===== src/rtl/iob_cache_write_channel_axi_mo.sv =====
// Write-back line writer: buffers evicted lines and issues overlapping AXI4 write bursts,
// retiring B in order and retrying failed lines. Optional strobes: IOB_CACHE_WR_STRB_EN.
module iob_cache_write_channel_axi_mo #(
   parameter  int ADDR_W          = 32,
   parameter  int FE_DATA_W       = 32,
   parameter  int BE_ADDR_W       = 32,
   parameter  int BE_DATA_W       = 64,
   parameter  int WORD_OFFSET_W   = 3,
   parameter  int AXI_ID_W        = 1,
   parameter  int AXI_ID          = 0,
   parameter  int AXI_LEN_W       = 8,
   parameter  int MAX_OUTSTANDING = 4,
   parameter  int MAX_RETRY       = 3,
   localparam int LINE_W          = FE_DATA_W * (2 ** WORD_OFFSET_W),
   localparam int LOFF            = $clog2(FE_DATA_W / 8) + WORD_OFFSET_W
) (
   input  logic                   clk_i,
   input  logic                   arst_n_i,
   input  logic                   valid_i,
   input  logic [ADDR_W-LOFF-1:0] addr_i,
   input  logic [LINE_W-1:0]      wdata_i,
`ifdef IOB_CACHE_WR_STRB_EN
   input  logic [LINE_W/8-1:0]    wstrb_i,
`endif
   output logic                   ready_o,
   output logic                   idle_o,
   output logic                   err_o,
   output logic [AXI_ID_W-1:0]    axi_awid_o,
   output logic [BE_ADDR_W-1:0]   axi_awaddr_o,
   output logic [AXI_LEN_W-1:0]   axi_awlen_o,
   output logic [2:0]             axi_awsize_o,
   output logic [1:0]             axi_awburst_o,
   output logic                   axi_awlock_o,
   output logic [3:0]             axi_awcache_o,
   output logic [2:0]             axi_awprot_o,
   output logic [3:0]             axi_awqos_o,
   output logic                   axi_awvalid_o,
   input  logic                   axi_awready_i,
   output logic [BE_DATA_W-1:0]   axi_wdata_o,
   output logic [BE_DATA_W/8-1:0] axi_wstrb_o,
   output logic                   axi_wlast_o,
   output logic                   axi_wvalid_o,
   input  logic                   axi_wready_i,
   input  logic [AXI_ID_W-1:0]    axi_bid_i,
   input  logic [1:0]             axi_bresp_i,
   input  logic                   axi_bvalid_i,
   output logic                   axi_bready_o
);

   localparam int BEATS  = LINE_W / BE_DATA_W;
   localparam int BEAT_W = (BEATS > 1) ? $clog2(BEATS) : 1;
   localparam int PTR_W  = $clog2(MAX_OUTSTANDING);
   localparam int RTRY_W = $clog2(MAX_RETRY + 1);
   localparam int LA_W   = ADDR_W - LOFF;
   localparam logic [PTR_W:0] PTR_ONE = 1;

   typedef enum logic {S_RUN, S_DRAIN} state_t;

   state_t              r_state;
   // Pointers carry one extra wrap bit so full and empty are distinguishable.
   logic [PTR_W:0]      r_wr_ptr, r_aw_ptr, r_w_ptr, r_b_ptr;
   logic [BEAT_W-1:0]   r_beat;
   logic [PTR_W:0]      r_inflight;
   logic [RTRY_W-1:0]   r_retry;
   logic                r_err;
   logic                r_aw_hold;

   logic [LA_W-1:0]     r_addr_mem [MAX_OUTSTANDING];
   logic [LINE_W-1:0]   r_data_mem [MAX_OUTSTANDING];
`ifdef IOB_CACHE_WR_STRB_EN
   logic [LINE_W/8-1:0] r_strb_mem [MAX_OUTSTANDING];
`endif

   logic [PTR_W:0]      w_count;
   logic [PTR_W-1:0]    w_wr_idx, w_aw_idx, w_w_idx;
   logic                w_accept, w_awvalid, w_aw_fire;
   logic                w_wvalid, w_w_fire, w_w_last, w_w_done;
   logic                w_bready, w_b_fire, w_drain_done;
   logic [ADDR_W-1:0]   w_aw_byte_addr;
   logic                w_unused;

   assign w_count  = r_wr_ptr - r_b_ptr;
   assign w_wr_idx = r_wr_ptr[PTR_W-1:0];
   assign w_aw_idx = r_aw_ptr[PTR_W-1:0];
   assign w_w_idx  = r_w_ptr[PTR_W-1:0];

   assign ready_o  = (w_count != (PTR_W+1)'(MAX_OUTSTANDING));
   assign idle_o   = (w_count == '0);
   assign err_o    = r_err;
   assign w_accept = valid_i & ready_o;

   // A request already presented when DRAIN starts stays up until accepted.
   assign w_awvalid    = ((r_state == S_RUN) && (r_aw_ptr != r_wr_ptr)) || r_aw_hold;
   assign w_aw_fire    = w_awvalid & axi_awready_i;
   assign w_wvalid     = (r_w_ptr != r_aw_ptr);
   assign w_w_fire     = w_wvalid & axi_wready_i;
   assign w_w_last     = (r_beat == BEAT_W'(BEATS - 1));
   assign w_w_done     = w_w_fire & w_w_last;
   assign w_bready     = (r_inflight != '0);
   assign w_b_fire     = w_bready & axi_bvalid_i;
   assign w_drain_done = (r_state == S_DRAIN) && !w_bready && !w_wvalid && !w_awvalid;

   assign w_aw_byte_addr = {r_addr_mem[w_aw_idx], {LOFF{1'b0}}};
   assign axi_awid_o     = AXI_ID_W'(AXI_ID);
   assign axi_awaddr_o   = BE_ADDR_W'(w_aw_byte_addr);
   assign axi_awlen_o    = AXI_LEN_W'(BEATS - 1);
   assign axi_awsize_o   = 3'($clog2(BE_DATA_W / 8));
   assign axi_awburst_o  = (BEATS > 1) ? 2'b01 : 2'b00;
   assign axi_awlock_o   = 1'b0;
   assign axi_awcache_o  = 4'b0011;
   assign axi_awprot_o   = 3'b000;
   assign axi_awqos_o    = 4'b0000;
   assign axi_awvalid_o  = w_awvalid;

   assign axi_wdata_o  = r_data_mem[w_w_idx][int'(r_beat)*BE_DATA_W +: BE_DATA_W];
`ifdef IOB_CACHE_WR_STRB_EN
   assign axi_wstrb_o  = r_strb_mem[w_w_idx][int'(r_beat)*(BE_DATA_W/8) +: BE_DATA_W/8];
`else
   assign axi_wstrb_o  = '1;
`endif
   assign axi_wlast_o  = w_w_last;
   assign axi_wvalid_o = w_wvalid;
   assign axi_bready_o = w_bready;

   assign w_unused = ^{axi_bid_i, axi_bresp_i[0]};

   always_ff @(posedge clk_i) begin
      if (w_accept) begin
         r_addr_mem[w_wr_idx] <= addr_i;
         r_data_mem[w_wr_idx] <= wdata_i;
`ifdef IOB_CACHE_WR_STRB_EN
         r_strb_mem[w_wr_idx] <= wstrb_i;
`endif
      end
   end

   always_ff @(posedge clk_i or negedge arst_n_i) begin
      if (!arst_n_i) begin
         r_state    <= S_RUN;
         r_wr_ptr   <= '0;
         r_aw_ptr   <= '0;
         r_w_ptr    <= '0;
         r_b_ptr    <= '0;
         r_beat     <= '0;
         r_inflight <= '0;
         r_retry    <= '0;
         r_err      <= 1'b0;
         r_aw_hold  <= 1'b0;
      end else begin
         if (w_accept) r_wr_ptr <= r_wr_ptr + PTR_ONE;
         r_aw_hold <= w_awvalid & ~axi_awready_i;
         if (w_aw_fire) r_aw_ptr <= r_aw_ptr + PTR_ONE;
         if (w_w_fire) r_beat <= w_w_last ? '0 : r_beat + BEAT_W'(1);
         if (w_w_done) r_w_ptr <= r_w_ptr + PTR_ONE;
         r_inflight <= r_inflight + (PTR_W+1)'(w_w_done) - (PTR_W+1)'(w_b_fire);
         case (r_state)
            S_RUN: begin
               if (w_b_fire) begin
                  if (!axi_bresp_i[1]) begin
                     r_b_ptr <= r_b_ptr + PTR_ONE;
                     r_retry <= '0;
                  end else begin
                     r_state <= S_DRAIN;
                  end
               end
            end
            S_DRAIN: begin
               // Bus is quiet: replay from the head, or give up on it and replay the rest.
               if (w_drain_done) begin
                  r_state <= S_RUN;
                  if (r_retry < RTRY_W'(MAX_RETRY)) begin
                     r_retry  <= r_retry + RTRY_W'(1);
                     r_aw_ptr <= r_b_ptr;
                     r_w_ptr  <= r_b_ptr;
                  end else begin
                     r_retry  <= '0;
                     r_err    <= 1'b1;
                     r_b_ptr  <= r_b_ptr + PTR_ONE;
                     r_aw_ptr <= r_b_ptr + PTR_ONE;
                     r_w_ptr  <= r_b_ptr + PTR_ONE;
                  end
               end
            end
            default: r_state <= S_RUN;
         endcase
      end
   end

endmodule


===== config.mk =====
export PLATFORM = asap7
export DESIGN_NAME = iob_cache_write_channel_axi_mo
export DESIGN_NICKNAME = d
export VERILOG_FILES = /design/src/rtl/iob_cache_write_channel_axi_mo.sv
export SDC_FILE = /design/constraint.sdc
export NUM_CORES = 1
export LEC_CHECK = 0
export BUFFER_PORTS_ARGS = -buffer_cell BUFx4_ASAP7_75t_R
export CAP_MARGIN = 0
export CORE_UTILIZATION = 60
export CORNER = TC
export DETAILED_ROUTE_END_ITERATION = 10
export PLACE_DENSITY = 0.85
export SLEW_MARGIN = 25
export SYNTH_ARGS = -nofsm -noshare
export SYNTH_HDL_FRONTEND = slang
export SYNTH_SLANG_ARGS = --single-unit

===== constraint.sdc =====
# times in ps, capacitances in fF
create_clock -name clk_i -period 375 [get_ports clk_i]
set_clock_uncertainty 10 [all_clocks]
set_input_delay 56.25 -clock clk_i [delete_from_list [all_inputs] [get_ports clk_i]]
set_output_delay 56.25 -clock clk_i [all_outputs]
set_load 1 [all_outputs]

## Yosys cells after proc, flatten, opt, wreduce, memory -nomap -nowiden

Memory sizes are Yosys's and may differ from the RTL's.
Cells that the tools add are included.

- Add/sub/neg operators: 9
- Order comparisons: 1
- Eq/ne operators: 7
- Shift-type cells: 1
- Mux-type cells: 23
- Bitwise operators: 9
- Reduce and logical (&&, ||, !) cells: 12

Operator list:

| operator | number |
|---|---|
| 256-bit by 9-bit indexed part select with 64-bit output | 1 |
| 3-bit 2-to-1 mux | 10 |
| 3-bit by 1-bit adder with 3-bit output (second input constant) | 4 |
| 2-bit 2-to-1 mux | 5 |
| 1-bit bitwise AND | 6 |
| 3-bit != test | 2 |
| 3-bit case mux with 2 select lines | 1 |
| 3-bit AND reduction | 2 |
| 1-bit 2-to-1 mux | 5 |
| 2-bit by 1-bit adder with 2-bit output (second input constant) | 2 |
| 1-bit logical AND | 4 |
| 2-bit != test (second input constant) | 2 |
| 2-bit case mux with 2 select lines | 1 |
| 3-bit by 1-bit adder with 3-bit output | 1 |
| 1-bit logical NOT | 3 |
| 3-bit logical NOT | 1 |
| 3-bit != test (second input constant) | 1 |
| 1-bit inverter | 3 |
| 3-bit nonzero test | 1 |
| 3-bit by 1-bit subtractor with 3-bit output | 1 |
| 3-bit subtractor | 1 |
| 2-bit == test (second input constant) | 1 |
| 2-bit < comparator (second input constant) | 1 |
| 2-bit by 1-bit != test with 1-bit output (second input constant) | 1 |
| other kinds (2) | 2 |

- Register bits after elaboration: 22
- Memory bits (writable): 1,132
- Input bits: 292
- Output and inout port bits: 137
- Logic and storage cells: 74
- Memories: 2

Memories:

| name | depth | width | read ports | clocked after memory_dff | wr ports | RTL line | text |
|---|---|---|---|---|---|---|---|
| r_data_mem | 4 | 256 | 1 | 0 | 1 | 69 | `logic [LINE_W-1:0] r_data_mem [MAX_OUTSTANDING];` |
| r_addr_mem | 4 | 27 | 1 | 0 | 1 | 68 | `logic [LA_W-1:0] r_addr_mem [MAX_OUTSTANDING];` |

## Logic depth before layout (Yosys ltp)

Gate-level depths: netlist of run 1.

- Depth after elaboration: 7
- Gate-level depth with buffers: 9

## Worst setup path after synthesis of run 1

No wires, ideal clock.

- Path kind: reg-to-output
- From: reg r_w_ptr[1]
- To: out axi_wdata_o[54]
- Arrival: 287.3 ps
- Data required time: 308.8 ps
- Path slack: 21.5 ps
- Stages on the path, launching flop included: 9
- Cells stage by stage: DFFASRHQNx1 BUFx2 BUFx2 BUFx2 NAND2x1 OA211x2 OR3x1 AND3x1 AO21x1

- Longest elaborated chain between the ends: 2

Ends and longest elaborated chain:

| item | RTL line | text |
|---|---|---|
| from (decl) | 61 | `logic [PTR_W:0] r_wr_ptr, r_aw_ptr, r_w_ptr, r_b_ptr;` |
| from (signal assigned) | 154 | `if (w_w_done) r_w_ptr <= r_w_ptr + PTR_ONE;` |
| from (signal assigned) | 174 | `r_w_ptr <= r_b_ptr;` |
| from (signal assigned) | 180 | `r_w_ptr <= r_b_ptr + PTR_ONE;` |
| memory read 4 x 256 bit | n/a |  |
| 256-bit by 9-bit indexed part select with 64-bit output | 115 | `assign axi_wdata_o = r_data_mem[w_w_idx][int'(r_beat)*BE_DATA_W +: BE_DATA_W];` |
| to (decl) | 39 | `output logic [BE_DATA_W-1:0] axi_wdata_o,` |

No other way between the ends.

## Final worst setup path of run 1

- From: reg r_w_ptr[1]
- To: out axi_wdata_o[22]

Same word-level chain as after synthesis.

==> results of run 1 <==
-- power breakdown --
group,switching (µW),total (µW),internal [µW]
combinational,5830,12900,7080
sequential,1120,8170,7050
clock,1270,2590,1330
total,8210,23700,15500
-- worst min-delay path: cells and delay by family --
family          cells  cell delay [ps]
compound gates      1               21
buf+inv             3               63
-- logic make-up after synthesis --
family / share of synthesized area (%)
compound gates: 24.4
simple gates: 22.4
flops: 43.4
fa+ha+maj: 0.0262
buf+inv: 9.24
xor+xnor: 0.498
other cells: 0.0112
-- stage by stage --
stage               std cells  utilization, %  total power (µW)  setup WS (ps)  TNS, ps
floorplan                6222               -             17400           21.5        0
global placement         6634            62.7             19100          -22.5     -960
detailed placement       6634            62.7             19200          -23.8    -1040
CTS                      7839            71.8             23000           -135    -9830
global route             7904            72.9             24300           -150   -13753
finish                   7904            72.9             23700           -139   -11528
-- layout by cell type, fill, tap and decap left out, types with 4 or more instances in the layout --
cell / n
XNOR2x2: 16
OA21x2: 134
INVx3: 4
AO21x2: 125
DFFASRHQNx1: 22
AO21x1: 1131
BUFx24: 6
DFFHQNx1: 1132
XOR2x2: 6
BUFx3: 100
OA211x2: 475
BUFx4: 343
NOR2x1: 618
BUFx10: 21
TIEHIx1: 37
BUFx4f: 72
AND3x2: 37
OAI21x1: 66
BUFx6f: 101
AND2x2: 543
BUFx12f: 68
AND3x1: 33
INVx1: 517
BUFx2: 1064
NAND2x2: 14
TIELOx1: 24
BUFx8: 18
BUFx16f: 72
NOR2x2: 9
OR3x1: 202
NAND2x1: 530
-- per-layer routing --
layer	routed length [µm]	part of all wire, %
M2	6100	30
M3	10600	52
M4	2910	14
M5	702	3.5
M6	3	0.015
M7	0	0
-- area by class of cell --
type / instances / share of cell area (%)
clock inverters: 8 / 0.0821
multi-input cells: 3961 / 39.4
inverters: 521 / 2.45
tie cells: 61 / 0.283
flip-flops and latches: 1154 / 36.0
repair buffers: 1768 / 18.2
repair inverters: 1 / 0.00929
clock buffers: 97 / 2.54
well taps: 333 / 1.03
-- sequential cells by signal, summed over array words and instances, names as in the netlist --
register and count:
r_addr_mem 108, r_aw_ptr 3, r_b_ptr 3, r_w_ptr 3, r_data_mem 1024, r_retry 2, r_state 1, r_beat 2
r_inflight 3, err_o 1, r_wr_ptr 3, r_aw_hold 1
-- repair_timing --
action,in CTS,in global routing
hold endpoints to repair,1161,11
pin swaps,38,36
hold buffers,1045,10
setup buffers,18,31
gates cloned,37,24
resized for setup,219,124
setup endpoints to repair,96,349
-- path summary, 6_finish.rpt --
check | endpoint | cells after the start | from | slack [ps]
max | axi_wdata_o[22] | 10 | r_w_ptr[1] | -139
min | r_data_mem[0][199] | 4 | wdata_i[199] | 5
max reg2reg | r_inflight[2] | 12 | r_w_ptr[1] | -49
min reg2reg | r_retry[1] | 1 | r_retry[1] | 54
max in group asynchronous | r_w_ptr[1] | 5 | arst_n_i | 299
min in group asynchronous | r_wr_ptr[2] | 5 | arst_n_i | 17
==> results.py, run 1 <==
metrics = {
    "status": {
        "status": "complete, but fails checks",
        "violations": "setup timing",
    },
    "synth": {
        "yosysTopAreaCell": "DFFHQNx1",
        "synth_top_area_share_pct": 42.4,
        "yosysSeqAreaShare_pct": 43.4,
        "synth_cells": 6163,
        "async_flop_share_pct": 1.91,
        "ys_types": 33,
        "synth_seq_cells": 1154,
        "yosysWarnings": 1,
        "syn_avg_cell_area_um2": 0.126,
        "synth.area.top_cells": "DFFHQNx1 (42%), AO21x1 (13%), OA211x2 (7.1%)",
        "netlist_area_um2": 779,
        "synthTopCellsByCount": "AO21x1 (1,132), DFFHQNx1 (1,132), NOR2x1 (627)",
        "ys_dominant_reg_cell": "DFFHQNx1",
    },
    "die": {
        "rows": 133,
        "die_w_um": 38.0,
        "io_pins": 429,
        "dieArea_um2": 1450,
        "start_util_pct": 60.4,
        "coreArea_um2": 1290,
        "die_y_um": 38.0,
    },
    "sta": {
        "worst_hold_slack_ps": 4.83,
        "final-hold-violation-count": 0,
        "period_minus_slack_ps": 514,
        "setup_viol": 222,
        "slew_violations": 0,
        "worstMarginPinSlew_ps": 163,
        "slew_headroom_pct": 49.0,
        "fmax_mhz": 1950,
        "fin_crit_sh_pct": 137,
        "rsz0062_at_grt": "true",
        "setup_slack_ps": -139,
    },
    "global_route": {
        "first_global_vias": 55500,
        "grt_util_m2_pct": 34.2,
        "use_m4_pct": 3.21,
        "grt_max_degree": 114,
        "busiest_layer": "M3",
        "grt-ovfl-total": 0,
        "grtUsagem3_pct": 34.8,
        "grt.total_usage_pct": 15.6,
        "grt_pass1_wl_um": 29300,
    },
    "clocking": {
        "cts.sinks": 1154,
        "root_buffer": "BUFx8",
        "clockBufferDepth": 3,
        "numCtsBuffers": 57,
        "clk_pin_slew_ps": 21,
        "tritoncts": "done",
        "htreeDepth": 2,
        "clock_latency_ps": 115,
    },
    "final_layout": {
        "multi_input_area_um2": 371,
        "drive_gt1_share_pct": 42.9,
        "final_nets": 7818,
        "diodes": 0,
        "seqCellArea_um2": 338,
        "fill_cells": 5245,
        "syn_to_final_growth_pct": 20.7,
        "design_area_um2": 941,
    },
    "routing": {
        "via_count": 61000,
        "wire_per_inst_um": 2.57,
        "final_antenna_net_count": 0,
        "drtPass1Iterations": 6,
        "wl_um": 20300,
        "drt-initial-drc-count": 1684,
        "routed_via_density": 7.72,
        "route.detailed.drc": 0,
    },
    "power": {
        "p_leak_uw": 0.845,
        "ir_worst_vdd_uv": 8820,
        "power_density_nw_per_um2": 25200,
    },
    "setup_path": {
        "crit_family": "buffers and inverters",
        "cp_max_fo": 7,
        "critical_path_class": "register to output port",
        "cpMostUsedCell": "BUFx12f",
        "critPathBufInv": 5,
        "required_ps": 309,
        "crit_path_cell_trace": "BUFx3 -> BUFx12f -> BUFx12f -> BUFx12f -> NAND2x1 -> OA211x2 -> OR3x1 -> AND3x1 -> AO21x1 -> BUFx4f",
        "cp_slowest_cell": "DFFASRHQNx1",
        "crit_arrival_ps": 448,
        "cpPeakStageDelay_ps": 67,
        "start_kind": "register",
        "end_kind": "output port",
    },
    "placement": {
        "gp_congestion": 0.579,
        "dp_hpwl_um": 11600,
        "placed_cell_area_um2": 810,
        "numPortBuffers": 387,
    },
    "worst_hold_path": {
        "hp-class": "primary input to register",
    },
    "flow_run": {
        "max_cap_viol_count": 0,
    },
}
Power figures use the tool's default switching activity.
==> run 2: changes to the inputs <==
--- a/config.mk
+++ b/config.mk
@@ -9,6 +9,7 @@
 export CAP_MARGIN = 0
 export CORE_UTILIZATION = 60
 export CORNER = TC
+export CTS_BUF_LIST = BUFx8_ASAP7_75t_R
 export DETAILED_ROUTE_END_ITERATION = 10
 export PLACE_DENSITY = 0.85
 export SLEW_MARGIN = 25
==> constraint.sdc (replaced) <==
# times in ps, capacitances in fF
create_clock -name clk_i -period 475 [get_ports clk_i]
set_clock_uncertainty 10 [all_clocks]
set_input_delay 71.25 -clock clk_i [delete_from_list [all_inputs] [get_ports clk_i]]
set_output_delay 71.25 -clock clk_i [all_outputs]
set_load 1 [all_outputs]
==> run 2 against run 1 <==
Effect of this change:
- wire length fell by 5.4%
- flip-flop and latch count did not move
- highest routed layer is now M7
- power fell by 23%
- first-iteration DRC count fell by 25%
- hold slack improved by 3.6 ps
- sequential share of layout area rose by 1.6 points
- sequential power fell by 21%
- via count fell by 4.6%
- critical path depth fell by 2
- register-to-register slack improved by 71 ps
- largest cell class unchanged
- die area did not move
- the flow still finishes with violations (setup timing)
- cell count fell by 5.3%
==> results.py, run 2 (synthesis results as in run 1) <==
metrics = {
    "setup_path": {
        "critical_path_class": "register to output port",
        "end_kind": "output port",
        "crit_arrival_ps": 464,
        "cpMostUsedCell": "BUFx12f",
        "required_ps": 394,
        "cp_max_fo": 54,
        "crit_family": "buffers and inverters",
        "start_kind": "register",
        "cpPeakStageDelay_ps": 67,
        "cp_slowest_cell": "OA211x2",
        "critPathLaunch": "r_w_ptr[0]",
        "critPathBufInv": 4,
        "crit_path_cell_trace": "BUFx6f -> BUFx12f -> BUFx12f -> OA211x2 -> OR3x1 -> AND3x1 -> AO21x1 -> BUFx4",
        "r2r-start": "r_w_ptr[0]",
    },
    "sta": {
        "setup_slack_ps": -69.8,
        "fin_setup_tns_ps": -2963,
        "final-hold-violation-count": 0,
        "slew_violations": 0,
        "rsz0062_at_grt": "true",
        "period_minus_slack_ps": 545,
        "slew_headroom_pct": 13.9,
        "fin_crit_sh_pct": 115,
        "worstMarginPinSlew_ps": 276,
        "setup_viol": 64,
        "fmax_mhz": 1840,
    },
    "placement": {
        "placed_cell_area_um2": 802,
        "gp_congestion": 0.581,
        "dp_hpwl_um": 11200,
        "numPortBuffers": 387,
    },
    "worst_hold_path": {
        "hp-class": "primary input to register",
        "hp-start": "wdata_i[139]",
    },
    "routing": {
        "routed_via_density": 7.78,
        "wl_m3_um": 9620,
        "final_antenna_net_count": 0,
        "drtPass1Iterations": 5,
        "route.detailed.drc": 0,
        "wl_m2_um": 5930,
        "wl_um": 19200,
        "m4_length_um": 2980,
        "via_count": 58200,
        "wire_per_inst_um": 2.56,
        "drt-initial-drc-count": 1268,
    },
    "die": {
        "start_util_pct": 60.4,
        "rows": 133,
        "coreArea_um2": 1290,
        "dieArea_um2": 1450,
        "die_w_um": 38.0,
        "io_pins": 429,
        "die_y_um": 38.0,
    },
    "status": {
        "violations": "setup timing",
        "status": "complete, but fails checks",
    },
    "power": {
        "p_sw_share_pct": 34.4,
        "ir_worst_vdd_uv": 7080,
        "pwr-share-seq_pct": 35.5,
        "total_power_uw": 18100,
        "p_int_uw": 11900,
        "p_comb_share_pct": 51.8,
        "p_leak_uw": 0.792,
        "power.switching_uw": 6230,
        "clockPowerShare_pct": 12.7,
        "power_density_nw_per_um2": 20100,
    },
    "final_layout": {
        "diodes": 0,
        "reg_top3": "r_data_mem (1024), r_addr_mem (108)",
        "design_area_um2": 900,
        "drive_gt1_share_pct": 38.5,
        "syn_to_final_growth_pct": 15.5,
        "fin_util_pct": 69.7,
        "fill_cells": 5815,
        "largest_register_ffs": 1024,
        "final_cell_mix": "AO21x1 (1,132), DFFHQNx1 (1,132), NOR2x1 (627)",
        "final_nets": 7338,
        "top_register": "r_data_mem",
    },
    "flow_run": {
        "max_cap_viol_count": 0,
    },
    "clocking": {
        "cts.sinks": 1154,
        "clk_pin_slew_ps": 15,
        "htreeDepth": 4,
        "clockBufferDepth": 3,
        "tritoncts": "done",
        "root_buffer": "BUFx8",
        "numCtsBuffers": 137,
        "clock_latency_ps": 108,
    },
    "global_route": {
        "first_global_vias": 52600,
        "grt-ovfl-total": 0,
        "grt_pass1_wl_um": 27800,
        "grt_max_degree": 114,
        "grt.total_usage_pct": 14.9,
    },
}
run 2: power by group through the flow:
stage | logic, µW | registers, µW | clock network, µW
after floorplan | 7250 | 6450 | 0
after CTS | 8950 | 6430 | 2280
final | 9400 | 6440 | 2290
after global routing | 9750 | 6510 | 2380
after global placement | 8400 | 6510 | 0
after detailed placement | 8500 | 6530 | 0
run 2: cell type report:
cell class / instances / area, µm² / share of cell area [%]
Inverter: 521 / 23.0 / 2.56
Clock inverter: 79 / 4.34 / 0.483
Sequential cell: 1154 / 338 / 37.6
Timing Repair inverter: 1 / 0.102 / 0.0113
Tie cell: 61 / 2.67 / 0.296
Tap cell: 333 / 9.71 / 1.08
Multi-Input combinational cell: 3961 / 370 / 41.1
Clock buffer: 169 / 29.6 / 3.28
Timing Repair Buffer: 1208 / 123 / 13.6
run 2: path summary, 6_finish.rpt:
path	endpoint	slack (ps)	cells after the start
min	r_data_mem[1][139]	8	3
max reg2reg	r_inflight[2]	21	12
max in group asynchronous	r_w_ptr[1]	404	4
min in group asynchronous	r_wr_ptr[1]	22	4
max	axi_wdata_o[31]	-70	8
min reg2reg	r_retry[1]	54	1
run 2: through the flow:
stage	cells	setup WS (ps)	hold slack, ps
floorplan	6222	106	40.1
global placement	6571	36.2	53.6
detailed placement	6571	34.1	54.4
CTS	7429	-52.5	0.0822
global route	7487	-79.9	-0.299
finish	7487	-69.8	8.42
run 2: repair_timing:
item                                   4_1_cts  5_1_grt
gates cloned                                19       36
endpoints found under the hold margin     1157        4
hold buffers                               576        3
setup buffers                               15       19
gates resized for setup                    151      107
pin swaps                                   26       49
setup endpoints to repair                   64       83
run 2: worst min-delay path: stages:
cell,delay (ps)
BUFx2,18
BUFx4,27
AO21x1,21
run 2: metal layers:
metal,vias to the layer above,global-route usage [%],share of wire (%)
M5,7,3.47,3.4
M4,588,4.33,16
M2,31000,32.7,31
M1,22000,-,-
M6,3,0,0
M7,-,0,0.016
M3,4673,32.0,50
